### src/rtl/instr_encoder_loader_pkg.sv
// Shared RV32I encoding constants: opcodes (common with the decoder), request class codes,
// rejection codes, the NOP word and the loader FSM state type.
package instr_encoder_loader_pkg;

  localparam logic [6:0] OP_R = 7'b0110011;
  localparam logic [6:0] OP_I = 7'b0010011;
  localparam logic [6:0] OP_L = 7'b0000011;
  localparam logic [6:0] OP_S = 7'b0100011;
  localparam logic [6:0] OP_B = 7'b1100011;

  localparam logic [2:0] CLS_R = 3'd0;
  localparam logic [2:0] CLS_I = 3'd1;
  localparam logic [2:0] CLS_L = 3'd2;
  localparam logic [2:0] CLS_S = 3'd3;
  localparam logic [2:0] CLS_B = 3'd4;

  localparam logic [1:0] ERR_NONE  = 2'd0;
  localparam logic [1:0] ERR_CLASS = 2'd1;
  localparam logic [1:0] ERR_B_ODD = 2'd2;
  localparam logic [1:0] ERR_L_F3  = 2'd3;

  localparam logic [31:0] NOP_WORD = 32'h0000_0013;

  typedef enum logic [1:0] {
    S_IDLE   = 2'd0,
    S_ENCODE = 2'd1,
    S_WRITE  = 2'd2
  } enc_state_e;

endpackage

### src/rtl/instr_encoder_loader_format.sv
// Purely combinational field-to-word packer for RV32I R/I/L/S/B classes.
// Unknown classes produce the canonical NOP (addi x0, x0, 0).
module instr_encoder_loader_format
  import instr_encoder_loader_pkg::*;
(
  input  logic [2:0]  cls,
  input  logic [2:0]  funct3,
  input  logic        funct7b5,
  input  logic [4:0]  rd,
  input  logic [4:0]  rs1,
  input  logic [4:0]  rs2,
  input  logic [12:0] imm,
  output logic [31:0] word
);

  always_comb begin
    word = NOP_WORD;
    case (cls)
      CLS_R: word = {1'b0, funct7b5, 5'b0, rs2, rs1, funct3, rd, OP_R};
      CLS_I: begin
        // Shift-immediates carry funct7 in imm[11:5]; only shamt comes from imm.
        if (funct3 == 3'b001 || funct3 == 3'b101)
          word = {1'b0, funct7b5, 5'b0, imm[4:0], rs1, funct3, rd, OP_I};
        else
          word = {imm[11:0], rs1, funct3, rd, OP_I};
      end
      CLS_L: word = {imm[11:0], rs1, funct3, rd, OP_L};
      CLS_S: word = {imm[11:5], rs2, rs1, funct3, imm[4:0], OP_S};
      CLS_B: word = {imm[12], imm[10:5], rs2, rs1, funct3, imm[4:1], imm[11], OP_B};
      default: word = NOP_WORD;
    endcase
  end

endmodule

### src/rtl/instr_encoder_loader.sv
// Program loader: encodes valid/ready requests into RV32I words and writes them to imem at an
// auto-incrementing address. Define ENCODER_CHECK_EN to reject malformed requests via errValid/errCode.
module instr_encoder_loader
  import instr_encoder_loader_pkg::*;
#(
  parameter int ADDR_W    = 8,
  parameter int BASE_ADDR = 0
) (
  input  logic              clk,
  input  logic              reset,
  input  logic              clear,
  input  logic              reqValid,
  output logic              reqReady,
  input  logic [2:0]        reqClass,
  input  logic [2:0]        reqFunct3,
  input  logic              reqFunct7b5,
  input  logic [4:0]        rd,
  input  logic [4:0]        rs1,
  input  logic [4:0]        rs2,
  input  logic [12:0]       imm,
  output logic              imemWe,
  output logic [ADDR_W-1:0] imemAddr,
  output logic [31:0]       imemData,
  output logic [ADDR_W:0]   wordCount,
  output logic              full,
  output logic              errValid,
  output logic [1:0]        errCode,
  output logic [1:0]        state_dbg
);

  // Handshake: a request transfers on a rising edge where reqValid && reqReady; the requester
  // holds its fields stable while reqValid is high and reqReady is low.

  localparam int unsigned CAP = 2 ** ADDR_W;
  localparam logic [ADDR_W-1:0] BASE = BASE_ADDR[ADDR_W-1:0];

  enc_state_e state, next;
  logic [2:0]        cls_q, f3_q;
  logic              f7_q;
  logic [4:0]        rd_q, rs1_q, rs2_q;
  logic [12:0]       imm_q;
  logic [31:0]       word;
  logic [ADDR_W-1:0] ptr;
  logic              clr_pend;
  logic              accept;
  logic [1:0]        chk_code;
  logic              chk_err;

  assign full      = (wordCount == CAP[ADDR_W:0]);
  assign reqReady  = (state == S_IDLE) && !full && !clear;
  assign accept    = reqValid && reqReady;
  assign imemWe    = (state == S_WRITE);
  assign state_dbg = state;
  assign chk_err   = (chk_code != ERR_NONE);

  instr_encoder_loader_format u_format (
    .cls      (cls_q),
    .funct3   (f3_q),
    .funct7b5 (f7_q),
    .rd       (rd_q),
    .rs1      (rs1_q),
    .rs2      (rs2_q),
    .imm      (imm_q),
    .word     (word)
  );

`ifdef ENCODER_CHECK_EN
  always_comb begin
    chk_code = ERR_NONE;
    if (cls_q > CLS_B)
      chk_code = ERR_CLASS;
    else if (cls_q == CLS_B && imm_q[0])
      chk_code = ERR_B_ODD;
    else if (cls_q == CLS_L && (f3_q == 3'd3 || f3_q == 3'd6 || f3_q == 3'd7))
      chk_code = ERR_L_F3;
  end

  always_ff @(posedge clk or posedge reset) begin
    if (reset) begin
      errValid <= 1'b0;
      errCode  <= ERR_NONE;
    end else begin
      errValid <= (state == S_ENCODE) && chk_err;
      errCode  <= (state == S_ENCODE) ? chk_code : ERR_NONE;
    end
  end
`else
  assign chk_code = ERR_NONE;
  assign errValid = 1'b0;
  assign errCode  = ERR_NONE;
`endif

  always_comb begin
    next = state;
    case (state)
      S_IDLE:   if (accept) next = S_ENCODE;
      S_ENCODE: next = chk_err ? S_IDLE : S_WRITE;
      S_WRITE:  next = S_IDLE;
      default:  next = S_IDLE;
    endcase
  end

  always_ff @(posedge clk or posedge reset) begin
    if (reset) state <= S_IDLE;
    else       state <= next;
  end

  always_ff @(posedge clk or posedge reset) begin
    if (reset) begin
      cls_q <= '0;
      f3_q  <= '0;
      f7_q  <= 1'b0;
      rd_q  <= '0;
      rs1_q <= '0;
      rs2_q <= '0;
      imm_q <= '0;
    end else if (accept) begin
      cls_q <= reqClass;
      f3_q  <= reqFunct3;
      f7_q  <= reqFunct7b5;
      rd_q  <= rd;
      rs1_q <= rs1;
      rs2_q <= rs2;
      imm_q <= imm;
    end
  end

  // Address/data are captured only for words that will be written, so they hold between writes.
  always_ff @(posedge clk or posedge reset) begin
    if (reset) begin
      imemAddr <= BASE;
      imemData <= '0;
    end else if (state == S_ENCODE && next == S_WRITE) begin
      imemAddr <= ptr;
      imemData <= word;
    end
  end

  // A clear seen mid-operation is remembered so the in-flight word still lands first.
  always_ff @(posedge clk or posedge reset) begin
    if (reset) begin
      ptr       <= BASE;
      wordCount <= '0;
      clr_pend  <= 1'b0;
    end else begin
      clr_pend <= (state == S_ENCODE) && (next == S_WRITE) && clear;
      if (state == S_IDLE) begin
        if (clear) begin
          ptr       <= BASE;
          wordCount <= '0;
        end
      end else if (next == S_IDLE) begin
        if (clear || clr_pend) begin
          ptr       <= BASE;
          wordCount <= '0;
        end else if (state == S_WRITE) begin
          ptr       <= ptr + 1'b1;
          wordCount <= wordCount + 1'b1;
        end
      end
    end
  end

endmodule

### config.mk
export PLATFORM = asap7
export DESIGN_NAME = instr_encoder_loader
export DESIGN_NICKNAME = d
export VERILOG_FILES = /design/src/rtl/instr_encoder_loader_pkg.sv /design/src/rtl/instr_encoder_loader_format.sv /design/src/rtl/instr_encoder_loader.sv
export SDC_FILE = /design/constraint.sdc
export NUM_CORES = 1
export LEC_CHECK = 0
export BUFFER_PORTS_ARGS = -buffer_cell BUFx3_ASAP7_75t_R
export CAP_MARGIN = 20
export CORE_AREA = 1 1 12.4 12.6
export CORNER = WC
export DETAILED_ROUTE_END_ITERATION = 16
export DIE_AREA = 0 0 13.4 13.6
export PLACE_DENSITY = 0.77
export SYNTH_ARGS = -nofsm -noshare
export SYNTH_HDL_FRONTEND = slang
export SYNTH_SLANG_ARGS = --single-unit
### constraint.sdc
# times in ps, capacitances in fF
create_clock -name clk -period 390 [get_ports clk]
set_clock_uncertainty 15 [all_clocks]
set_input_delay 0 -clock clk [delete_from_list [all_inputs] [get_ports clk]]
set_output_delay 0 -clock clk [all_outputs]
set_load 10 [all_outputs]
==> results of run 1 <==
-- cell type report --
type	count	share of cell area (%)
flip-flops and latches	92	36.2
clock buffers	12	1.42
tie cells	97	4.40
multi-input cells	217	24.3
clock inverters	4	0.590
inverters	66	3.22
well taps	84	2.54
repair buffers	307	27.4
-- power breakdown --
part	leakage (nW)	internal [mW]	total (mW)	switching, mW
sequential	217	0.250	0.289	0.0382
combinational	835	0.146	0.368	0.221
clock	29.1	0.0542	0.130	0.0754
total	1080	0.450	0.786	0.335
-- state kept, by name, summed over array words and instances, names as in the netlist --
name,count
rd_q,5
ptr,8
imemAddr,8
cls_q,3
f7_q,1
wordCount,9
clr_pend,1
state_dbg,2
rs1_q,5
f3_q,3
imemData,29
imm_q,13
rs2_q,5
-- critical path, cell delays in order, from the launching register on --
cell and delay, ps:
DFFASRHQNx1 114, INVx5 16, OR3x1 47, OR3x2 70, BUFx6f 39, BUFx12f 34, NAND2x2 19, OA21x2 35
-- path summary, 6_finish.rpt --
| check | endpoint | start |
|---|---|---|
| max | imm_q[10]$_DFFE_PP0P_ | state_dbg[0]$_DFF_PP0_ |
| min in group clk | wordCount[1]$_DFFE_PP0P_ | clear |
| max reg2reg | imm_q[10]$_DFFE_PP0P_ | state_dbg[0]$_DFF_PP0_ |
| min reg2reg | imemData[8]$_DFFE_PP0P_ | imemData[8]$_DFFE_PP0P_ |
| max in group asynchronous | imemData[12]$_DFFE_PP0P_ | reset |
| min | imemData[7]$_DFFE_PP0P_ | reset |
-- per-layer routing --
layer  global-route usage, %  vias up  wire length (µm)
M1                         -     2004                 -
M2                      21.6     2963               487
M3                      24.8      452               896
M4                      2.94       73               185
M5                      4.83        0                78
M6                         0        0                 0
M7                         0        -                 0
-- cell usage in the layout (no fill, tap or decap), drive strengths merged, types with 2 or more instances in the layout --
cell / count
AND4: 3
AND2: 2
OR3: 21
AND3: 8
OAI21: 18
OR4: 6
OAI22: 8
TIELO: 5
NAND2: 45
DFFASRHQN: 92
OA222: 6
TIEHI: 92
BUF: 319
OA21: 50
OA211: 12
AO21: 14
AOI21: 9
INV: 69
NOR2: 3
OR2: 7
-- timing repair --
action | CTS | global route
setup endpoints to repair | 60 | 68
gates cloned | 5 | 0
pin swaps | 5 | 11
setup buffers | 9 | 9
hold buffers | 145 | 4
endpoints found under the hold margin | 100 | 2
-- cells by family after synthesis --
| kind of cell | Yosys count | synth area share [%] |
|---|---|---|
| AO/OA/AOI/OAI | 120 | 21.2 |
| XOR/XNOR | 1 | 0.250 |
| buffers and inverters | 100 | 10.5 |
| flip-flops | 92 | 54.4 |
| other | 2 | 0.136 |
| AND/OR/NAND/NOR | 96 | 13.5 |
-- metrics by stage --
step	setup slack [ps]	hold slack, ps	area, µm²	power (mW)	util (%)
detailed placement	-56.3	23.4	79.4	0.618	61.8
floorplan	-64.0	-12.2	68.9	0.543	-
CTS	-22.3	-33.2	94.8	0.771	73.7
global placement	-50.8	23.2	79.4	0.614	61.8
finish	-30.0	8.85	96.4	0.786	75.0
global route	-36.6	6.75	96.4	0.806	75.0
==> run metrics, run 1 <==
status finished, violations left; failing checks negative setup slack; via count around 5500; Rel. slew slack between 50% and 60%; Layout Cells excl Fill 879; root buffer cell BUFx4; PortBufs 90; Setup crit end kind flip-flop; endpoints failing setup 36; r2r setup slk -30 ps; kind of critical path flip-flop to flip-flop; Die Y between 10 and 15 µm; data arrival time of the worst path ~470 ps; CTS buffer count 9; largest net degree at the start of global routing 47; gr usage total about 11%; Post-Synthesis Cells about 410; post-DR vias/cell around 6.2; Max IR drop VDD ~3.7 mV; Final min period between 400 and 500 ps; row cnt 42; Layout area overhead 50.4%; share of layout cells above drive strength 1 a little over half; Yosys reg bits 92; GP Congestion 0.530; fraction of registers with async set/reset 100%; wire per inst about 1.9 µm; Yosys Warn Count 1; grt total ovfl 0; vias in the first global route 5143; clk buf depth 2; largest area contributor in the netlist DFFASRHQNx1; Final period util 108%; Placed Cells roughly 690; CTS tree done; DRC 0; cell with the most instances after synthesis DFFASRHQNx1; # fillers roughly 530; worst hold-check path type primary input to async pin; Final HPWL DP approximately 940 µm; PwrDens a little over 8000 mW/mm²; Routed Antenna Nets 0; drt total wl between 1500 and 2000 µm; syn_area_per_cell between 0.15 and 0.2 µm²; maxcap violations 0; Multi-input gate area about 23 µm²; sequential-to-total area share from yosys stat a little over half; slack of the critical path -30.0 ps; unrepaired setup endpoints after global routing true; DRT Pass-1 Iters 5; Antenna Diode Count 0; Synth top cells by count 92 x DFFASRHQNx1, 63 x INVx1, 50 x OA21x2; R2R cell count 7; Startpoint Class flip-flop; DRT iter0 DRCs ~110; worst slew pin tran 129 ps; # nets final 829; Max Clk Rate roughly 2400 MHz; synth unique cells 31; Die Width between 10 and 15 µm; core area between 100 and 150 µm²; ranking of synthesized cells by area DFFASRHQNx1 54%, OA21x2 8.0%, NAND2x1 6.0%, INVx1 4.3%, OAI21x1 3.3%; Reg area around 35 µm²; I/O pin count between 90 and 100; leakage 1080 nW; Worst Path Required about 440 ps; area share of the largest cell type after synthesis between 50% and 60%; cell area after synthesis about 64 µm²; first-pass GRT wire length between 2000 and 3000 µm; count of pins over their slew limit 0; Hold Fails Final Rpt 0; CTS Sinks just over 90; Setup TNS Final -812 ps; die area between 150 and 200 µm²; Worst Path Max Fanout 8; Clk Latency, worst-skew pair roughly 97 ps; H-tree depth 3; starting density of the core 49.9%; clk slew on worst S/H paths about 43 ps; Most used DFF post-synth DFFASRHQNx1
Power figures use the tool's default switching activity.
==> inputs of run 2 (changes only) <==
Settings changed: CORE_AREA 1 1 12.4 12.6 to 1 1 11.8 12, DIE_AREA 0 0 13.4 13.6 to 0 0 12.8 13, PLACE_DENSITY 0.77 to 0.81.
Clock period 390 ps to 470 ps, I/O delays scaled along.
==> run 2 against run 1 <==
The run now ends clean. Register-to-register slack gained 40 ps. Global-route usage shrank 0.53 points. Hold slack lost 3.4 ps. Largest power group unchanged.
==> run metrics, run 2 (synthesis gave the netlist of run 1 again) <==
status complete, no violations (was finished, violations left); first-pass GRT wire length 2280 µm (was 2530 µm); Antenna Diode Count 0 (unchanged); endpoints failing setup 0 (was 36); Top Registers imemData (29), imm_q (13), wordCount (9) (unchanged); Worst Path Max Fanout 25 (was 8); Final min period 460 ps (was 420 ps); die area 166 µm² (was 182 µm²); r2r setup slk 10 ps (was -30 ps); crit path launch wordCount[3]$_DFFE_PP0P_ (was state_dbg[0]$_DFF_PP0_); M3 Use GR 23.0% (was 24.8%); data arrival time of the worst path 511 ps (was 474 ps); Clk Latency, worst-skew pair 94 ps (was 97 ps); worst slew pin tran 144 ps (was 129 ps); # nets final 780 (was 829); pre-CTS setup slack 40.2 ps (was -56.3 ps); Rel. slew slack 55.1% (was 59.7%); Startpoint Class flip-flop (unchanged); Clock power frac 16.3% (was 16.5%); Placed Cells 662 (was 693); DRC 0 (unchanged); leading cell type in the layout, fill and taps excluded BUFx2 (unchanged); PortBufs 90 (unchanged); Layout area overhead 38.7% (was 50.4%); internal power 0.364 mW (was 0.450 mW); wire per inst 1.76 µm (was 1.87 µm); GP Congestion 0.548 (was 0.530); M2 usage in global routing 22.2% (was 21.6%); largest net degree at the start of global routing 49 (was 47); Routed Antenna Nets 0 (unchanged); Max IR drop VDD 4.70 mV (was 3.69 mV); most flop-heavy register imemData (unchanged); leakage 918 nW (was 1080 nW); Setup crit end kind flip-flop (unchanged); clk buf depth 2 (unchanged); hold depth 5; worst r2r dst f3_q[2]$_DFFE_PP0P_ (was imm_q[10]$_DFFE_PP0P_); worst hold-check path type primary input to flip-flop (was primary input to async pin); CTS tree done (unchanged); unrepaired setup endpoints after global routing false (was true); slack of the critical path 10.1 ps (was -30.0 ps); Final period util 97.8% (was 108%); Min-Delay Endpoint state_dbg[0]$_DFF_PP0_; kind of critical path flip-flop to flip-flop (unchanged); R2R cell count 6 (was 7); DRT Pass-1 Iters 3 (was 5); final core utilization 76.6% (was 75.0%); Final HPWL DP 903 µm (was 942 µm); maxcap violations 0 (unchanged); row cnt 40 (was 42); most frequent cells in the layout 163 x BUFx2, 92 x DFFASRHQNx1, 92 x TIEHIx1, 92 x BUFx3, 61 x INVx1 (was 178 x BUFx2, 102 x BUFx3, 92 x DFFASRHQNx1, 92 x TIEHIx1, 61 x INVx1); CTS Sinks 92 (unchanged); Logic pwr share 45.9% (was 46.8%); Final Power 0.634 mW (was 0.786 mW); M4 Use GR 2.63% (was 2.94%); Worst Path Required 521 ps (was 444 ps); Sequential Power Share 37.7% (was 36.7%); gr usage total 10.6% (was 11.1%); Max Clk Rate 2170 MHz (was 2380 MHz); grt total ovfl 0 (unchanged); HP Start reqValid; most utilized layer in the global route result M3 (unchanged); starting density of the core 55.2% (was 49.9%); H-tree depth 3 (unchanged); Die Y 13 µm (was 13.6 µm); post-DR vias/cell 6.24 (was 6.25); PwrDens 7130 mW/mm² (was 8150 mW/mm²); r2r startpoint wordCount[3]$_DFFE_PP0P_ (was state_dbg[0]$_DFF_PP0_); clk slew on worst S/H paths 40 ps (was 43 ps); Setup TNS Final 0 ps (was -812 ps); Layout Cells excl Fill 825 (was 879); via count 5147 (was 5492); Die Width 12.8 µm (was 13.4 µm); share of layout cells above drive strength 1 48.2% (was 53.6%); CTS buffer count 9 (unchanged); DRT iter0 DRCs 127 (was 105); core area 116 µm² (was 129 µm²); Sw Share 42.4% (was 42.6%); vias in the first global route 4901 (was 5143); NetSw 0.269 mW (was 0.335 mW); I/O pin count 96 (unchanged); Hold Fails Final Rpt 0 (unchanged); drt total wl 1450 µm (was 1650 µm); count of pins over their slew limit 0 (unchanged); max reg flops 29 (unchanged); root buffer cell BUFx4 (unchanged)
-- run 2: cell count changes in the layout (fill, tap and decap cells not counted), moves of 2 or more --
cell | before | now
NAND2x1 | 29 | 44
BUFx3 | 102 | 92
BUFx6f | 20 | 3
BUFx12f | 5 | 0
NAND2x2 | 16 | 1
BUFx2 | 178 | 163
INVx2 | 0 | 3
INVx5 | 3 | 1
-- run 2: timing repair --
item | CTS | global route
setup buffers | 0 | 0
endpoints found under the setup margin | 0 | 16
hold endpoints to repair | 93 | 12
hold buffers | 136 | 12
-- run 2: final cells by class --
cell class | count | area (µm²)
Clock buffer | 12 | 1.37
Clock inverter | 3 | 0.248
Fill cell | 493 | 27.1
Inverter | 66 | 3.00
Multi-Input combinational cell | 217 | 22.4
Sequential cell | 92 | 34.9
Tap cell | 80 | 2.33
Tie cell | 97 | 4.24
Timing Repair Buffer | 258 | 20.4
-- run 2: worst max path at each step --
| stage | end | slack (ps) | depth (start not counted) |
|---|---|---|---|
| 6_report | f3_q[2]$_DFFE_PP0P_ | 10 | 6 |
| 3_3_place_gp | cls_q[2]$_DFFE_PP0P_ | 47 | 6 |
| 4_1_cts | rd_q[2]$_DFFE_PP0P_ | 6 | 6 |
| 5_1_grt | f3_q[2]$_DFFE_PP0P_ | 0.4 | 6 |
| 3_5_place_dp | rd_q[3]$_DFFE_PP0P_ | 40 | 5 |
| 2_1_floorplan | cls_q[2]$_DFFE_PP0P_ | 1 | 7 |
-- run 2: worst max-delay path, stage by stage (launching register included) --
cell and delay (ps):
DFFASRHQNx1 107, AND4x1 52, AND4x1 62, OR3x1 48, BUFx5 69, OA21x2 48, BUFx2 27
-- run 2: metrics by stage --
stage,hold WS [ps],area (µm²)
after floorplan,-12.2,68.3
after global placement,23.2,76.4
after detailed placement,23.3,76.4
after CTS,-4.04,88.0
after global routing,5.65,88.9
final,5.46,88.9
-- run 2: power groups by stage --
| stage | registers (mW) | clock network (mW) | logic, mW |
|---|---|---|---|
| floorplan | 0.237 | 0 | 0.211 |
| global placement | 0.242 | 0 | 0.258 |
| detailed placement | 0.242 | 0 | 0.261 |
| CTS | 0.238 | 0.102 | 0.286 |
| global route | 0.241 | 0.109 | 0.301 |
| finish | 0.239 | 0.104 | 0.291 |
-- run 2: metal layers --
metal  routed length [µm]  vias up  share of wire, %
M1                      -     1905                 -
M5                     60        0               4.1
M2                    462     2766                32
M7                      0        -                 0
M6                      0        0                 0
M4                    146       69                10
M3                    781      407                54
==> inputs of run 3 (changes only) <==
Settings changed: CORE_AREA 1 1 11.8 12 to 1 1 12.4 12.6, DIE_AREA 0 0 12.8 13 to 0 0 13.4 13.6, PLACE_DENSITY 0.81 to 0.77.
Clock period 470 ps to 395 ps, I/O delays scaled along.
==> run 3 against run 2 <==
The run now ends with negative setup slack unresolved. Worst setup slack lost 22 ps. Cell area grew 4.6%. Highest routed layer unchanged. Wire length grew 5.1%. Sequential power grew 18%. First-iteration DRC count shrank 2.4%. Die area grew 9.5%. Maximum frequency grew 13%. Global-route usage grew 0.086 points. Utilization shrank 4.3 points. Critical endpoint is now imm_q[9]$_DFFE_PP0P_. Non-clock buffer count grew 33. Count of clock-buffer cells in the layout grew 1. Hold slack gained 4.5 ps.
==> run metrics, run 3 (synthesis gave the netlist of run 1 again) <==
status finished, violations left (was complete, no violations); failing checks negative setup slack; DRT iter0 DRCs 124 (was 127); Max Clk Rate 2460 MHz (was 2170 MHz); share of layout cells above drive strength 1 51.5% (was 48.2%); Max stage delay on crit path 108 ps (was 107 ps); Clk Latency, worst-skew pair 96 ps (was 94 ps); gr usage total 10.7% (was 10.6%); post-DR vias/cell 6.18 (was 6.24); clk buf depth 2 (unchanged); die area 182 µm² (was 166 µm²); GP Congestion 0.519 (was 0.548); wire per inst 1.77 µm (was 1.76 µm); first-pass GRT wire length 2460 µm (was 2280 µm); Worst Path Required 449 ps (was 521 ps); internal power 0.431 mW (was 0.364 mW); H-tree depth 3 (unchanged); NetSw 0.318 mW (was 0.269 mW); Sequential Power Share 37.7% (about the same); count of pins over their slew limit 0 (unchanged); Startpoint Class flip-flop (unchanged); drt total wl 1530 µm (was 1450 µm); Placed Cells 692 (was 662); Sw Share 42.4% (about the same); Buf/Inv on CP 3 (was 2); largest net degree at the start of global routing 46 (was 49); Final Power 0.751 mW (was 0.634 mW); critical path's top delay family simple AND/OR/NAND/NOR gates (unchanged); grt total ovfl 0 (unchanged); max reg flops 29 (unchanged); Final period util 103% (was 97.8%); Stages on worst setup path 7 (was 6); slack of the critical path -12.0 ps (was 10.1 ps); Final min period 407 ps (was 460 ps); endpoints failing setup 28 (was 0); unrepaired setup endpoints after global routing true (was false); core area 129 µm² (was 116 µm²); Top Registers imemData (29), imm_q (13), wordCount (9) (unchanged); maxcap violations 0 (unchanged); crit path to imm_q[9]$_DFFE_PP0P_ (was f3_q[2]$_DFFE_PP0P_); pre-CTS setup slack -8.95 ps (was 40.2 ps); Antenna Diode Count 0 (unchanged); R2R cell count 7 (was 6); Layout Cells excl Fill 863 (was 825); Max IR drop VDD 3.59 mV (was 4.70 mV); PwrDens 8080 mW/mm² (was 7130 mW/mm²); Die Y 13.6 µm (was 13 µm); starting density of the core 49.9% (was 55.2%); vias in the first global route 5170 (was 4901); row cnt 42 (was 40); Final HPWL DP 950 µm (was 903 µm); Clock power frac 15.8% (was 16.3%); Hold Fails Final Rpt 0 (unchanged); # nets final 813 (was 780); crit-path cells INVx4 -> OR3x1 -> OR3x1 -> BUFx6f -> BUFx6f -> NAND2x1 -> OA21x2 (was AND4x1 -> AND4x1 -> OR3x1 -> BUFx5 -> OA21x2 -> BUFx2); root buffer cell BUFx4 (unchanged); PortBufs 90 (unchanged); DRT Pass-1 Iters 4 (was 3); leading cell type in the layout, fill and taps excluded BUFx2 (unchanged); DRC 0 (unchanged); CTS buffer count 9 (unchanged); CTS tree done (unchanged); r2r startpoint state_dbg[0]$_DFF_PP0_ (was wordCount[3]$_DFFE_PP0P_); Setup crit end kind flip-flop (unchanged); Logic pwr share 46.5% (was 45.9%); worst slew pin tran 120 ps (was 144 ps); worst hold-check path type primary input to async pin (was primary input to flip-flop); worst r2r dst imm_q[9]$_DFFE_PP0P_ (was f3_q[2]$_DFFE_PP0P_); most frequent cells in the layout 181 x BUFx2, 97 x BUFx3, 92 x DFFASRHQNx1, 92 x TIEHIx1, 61 x INVx1 (was 163 x BUFx2, 92 x DFFASRHQNx1, 92 x TIEHIx1, 92 x BUFx3, 61 x INVx1); Rel. slew slack 62.5% (was 55.1%); I/O pin count 96 (unchanged); crit path launch state_dbg[0]$_DFF_PP0_ (was wordCount[3]$_DFFE_PP0P_); via count 5336 (was 5147); Die Width 13.4 µm (was 12.8 µm); kind of critical path flip-flop to flip-flop (unchanged); CTS Sinks 92 (unchanged); Setup TNS Final -167 ps (was 0 ps); data arrival time of the worst path 461 ps (was 511 ps); Routed Antenna Nets 0 (unchanged); most flop-heavy register imemData (unchanged); Layout area overhead 45.0% (was 38.7%); slowest CP cell DFFASRHQNx1 (unchanged); leakage 1000 nW (was 918 nW); r2r setup slk -12 ps (was 10 ps); Worst Path Max Fanout 14 (was 25); clk slew on worst S/H paths 38 ps (was 40 ps); Hold WS 9.96 ps (was 5.46 ps)
## run 3: changes by cell type in the layout (fill, tap and decap cells not counted), sizes merged
cell | previous run | this run
BUF | 270 | 304
## run 3: timing repair
item                       in CTS  in global routing
hold buffers                  144                  6
cloned                          0                  0
setup buffers                   1                  4
hold endpoints to repair       99                  3
pin swaps                       0                  2
setup endpoints to repair      28                 67
## run 3: per-layer routing
metal	GRT usage, %	routed length [µm]	up-vias
M4	3.19	155	84
M1	-	-	1972
M7	0	0	-
M3	23.4	814	403
M2	21.0	478	2877
M6	0	0	0
M5	4.57	77	0
## run 3: worst min path at each step
stage	start	cells past startpoint	slack, ps	endpoint
floorplan	clear	1	-12	clr_pend$_DFF_PP0_
global placement	rd[3]	2	23	rd_q[3]$_DFFE_PP0P_
detailed placement	imm[7]	2	23	imm_q[7]$_DFFE_PP0P_
CTS	rd[0]	4	-32	rd_q[0]$_DFFE_PP0P_
global route	reset	6	8	rd_q[3]$_DFFE_PP0P_
finish	reset	6	10	imemData[6]$_DFFE_PP0P_
## run 3: final cells by class
type | count | area [µm²]
Multi-Input combinational cell | 217 | 22.8
Inverter | 66 | 3.06
Clock buffer | 13 | 1.34
Tie cell | 97 | 4.24
Clock inverter | 3 | 0.248
Sequential cell | 92 | 34.9
Timing Repair Buffer | 291 | 23.9
Fill cell | 573 | 35.6
Tap cell | 84 | 2.45
## run 3: metrics by stage
stage,util (%),instance area [µm²]
global route,72.3,93.0
CTS,71.6,92.0
detailed placement,61.8,79.5
global placement,61.8,79.5
floorplan,-,68.9
finish,72.3,93.0
## run 3: power groups by stage
stage          sequential [mW]  combinational, mW  clock (mW)
2_1_floorplan            0.283              0.253           0
3_3_place_gp             0.287              0.320           0
3_5_place_dp             0.287              0.322           0
4_1_cts                  0.282              0.343       0.120
5_1_grt                  0.286              0.361       0.126
6_report                 0.283              0.349       0.119
## run 3: worst min-delay path, delay by kind of cell
kind     cells  cell delay, ps
buf+inv      6             168
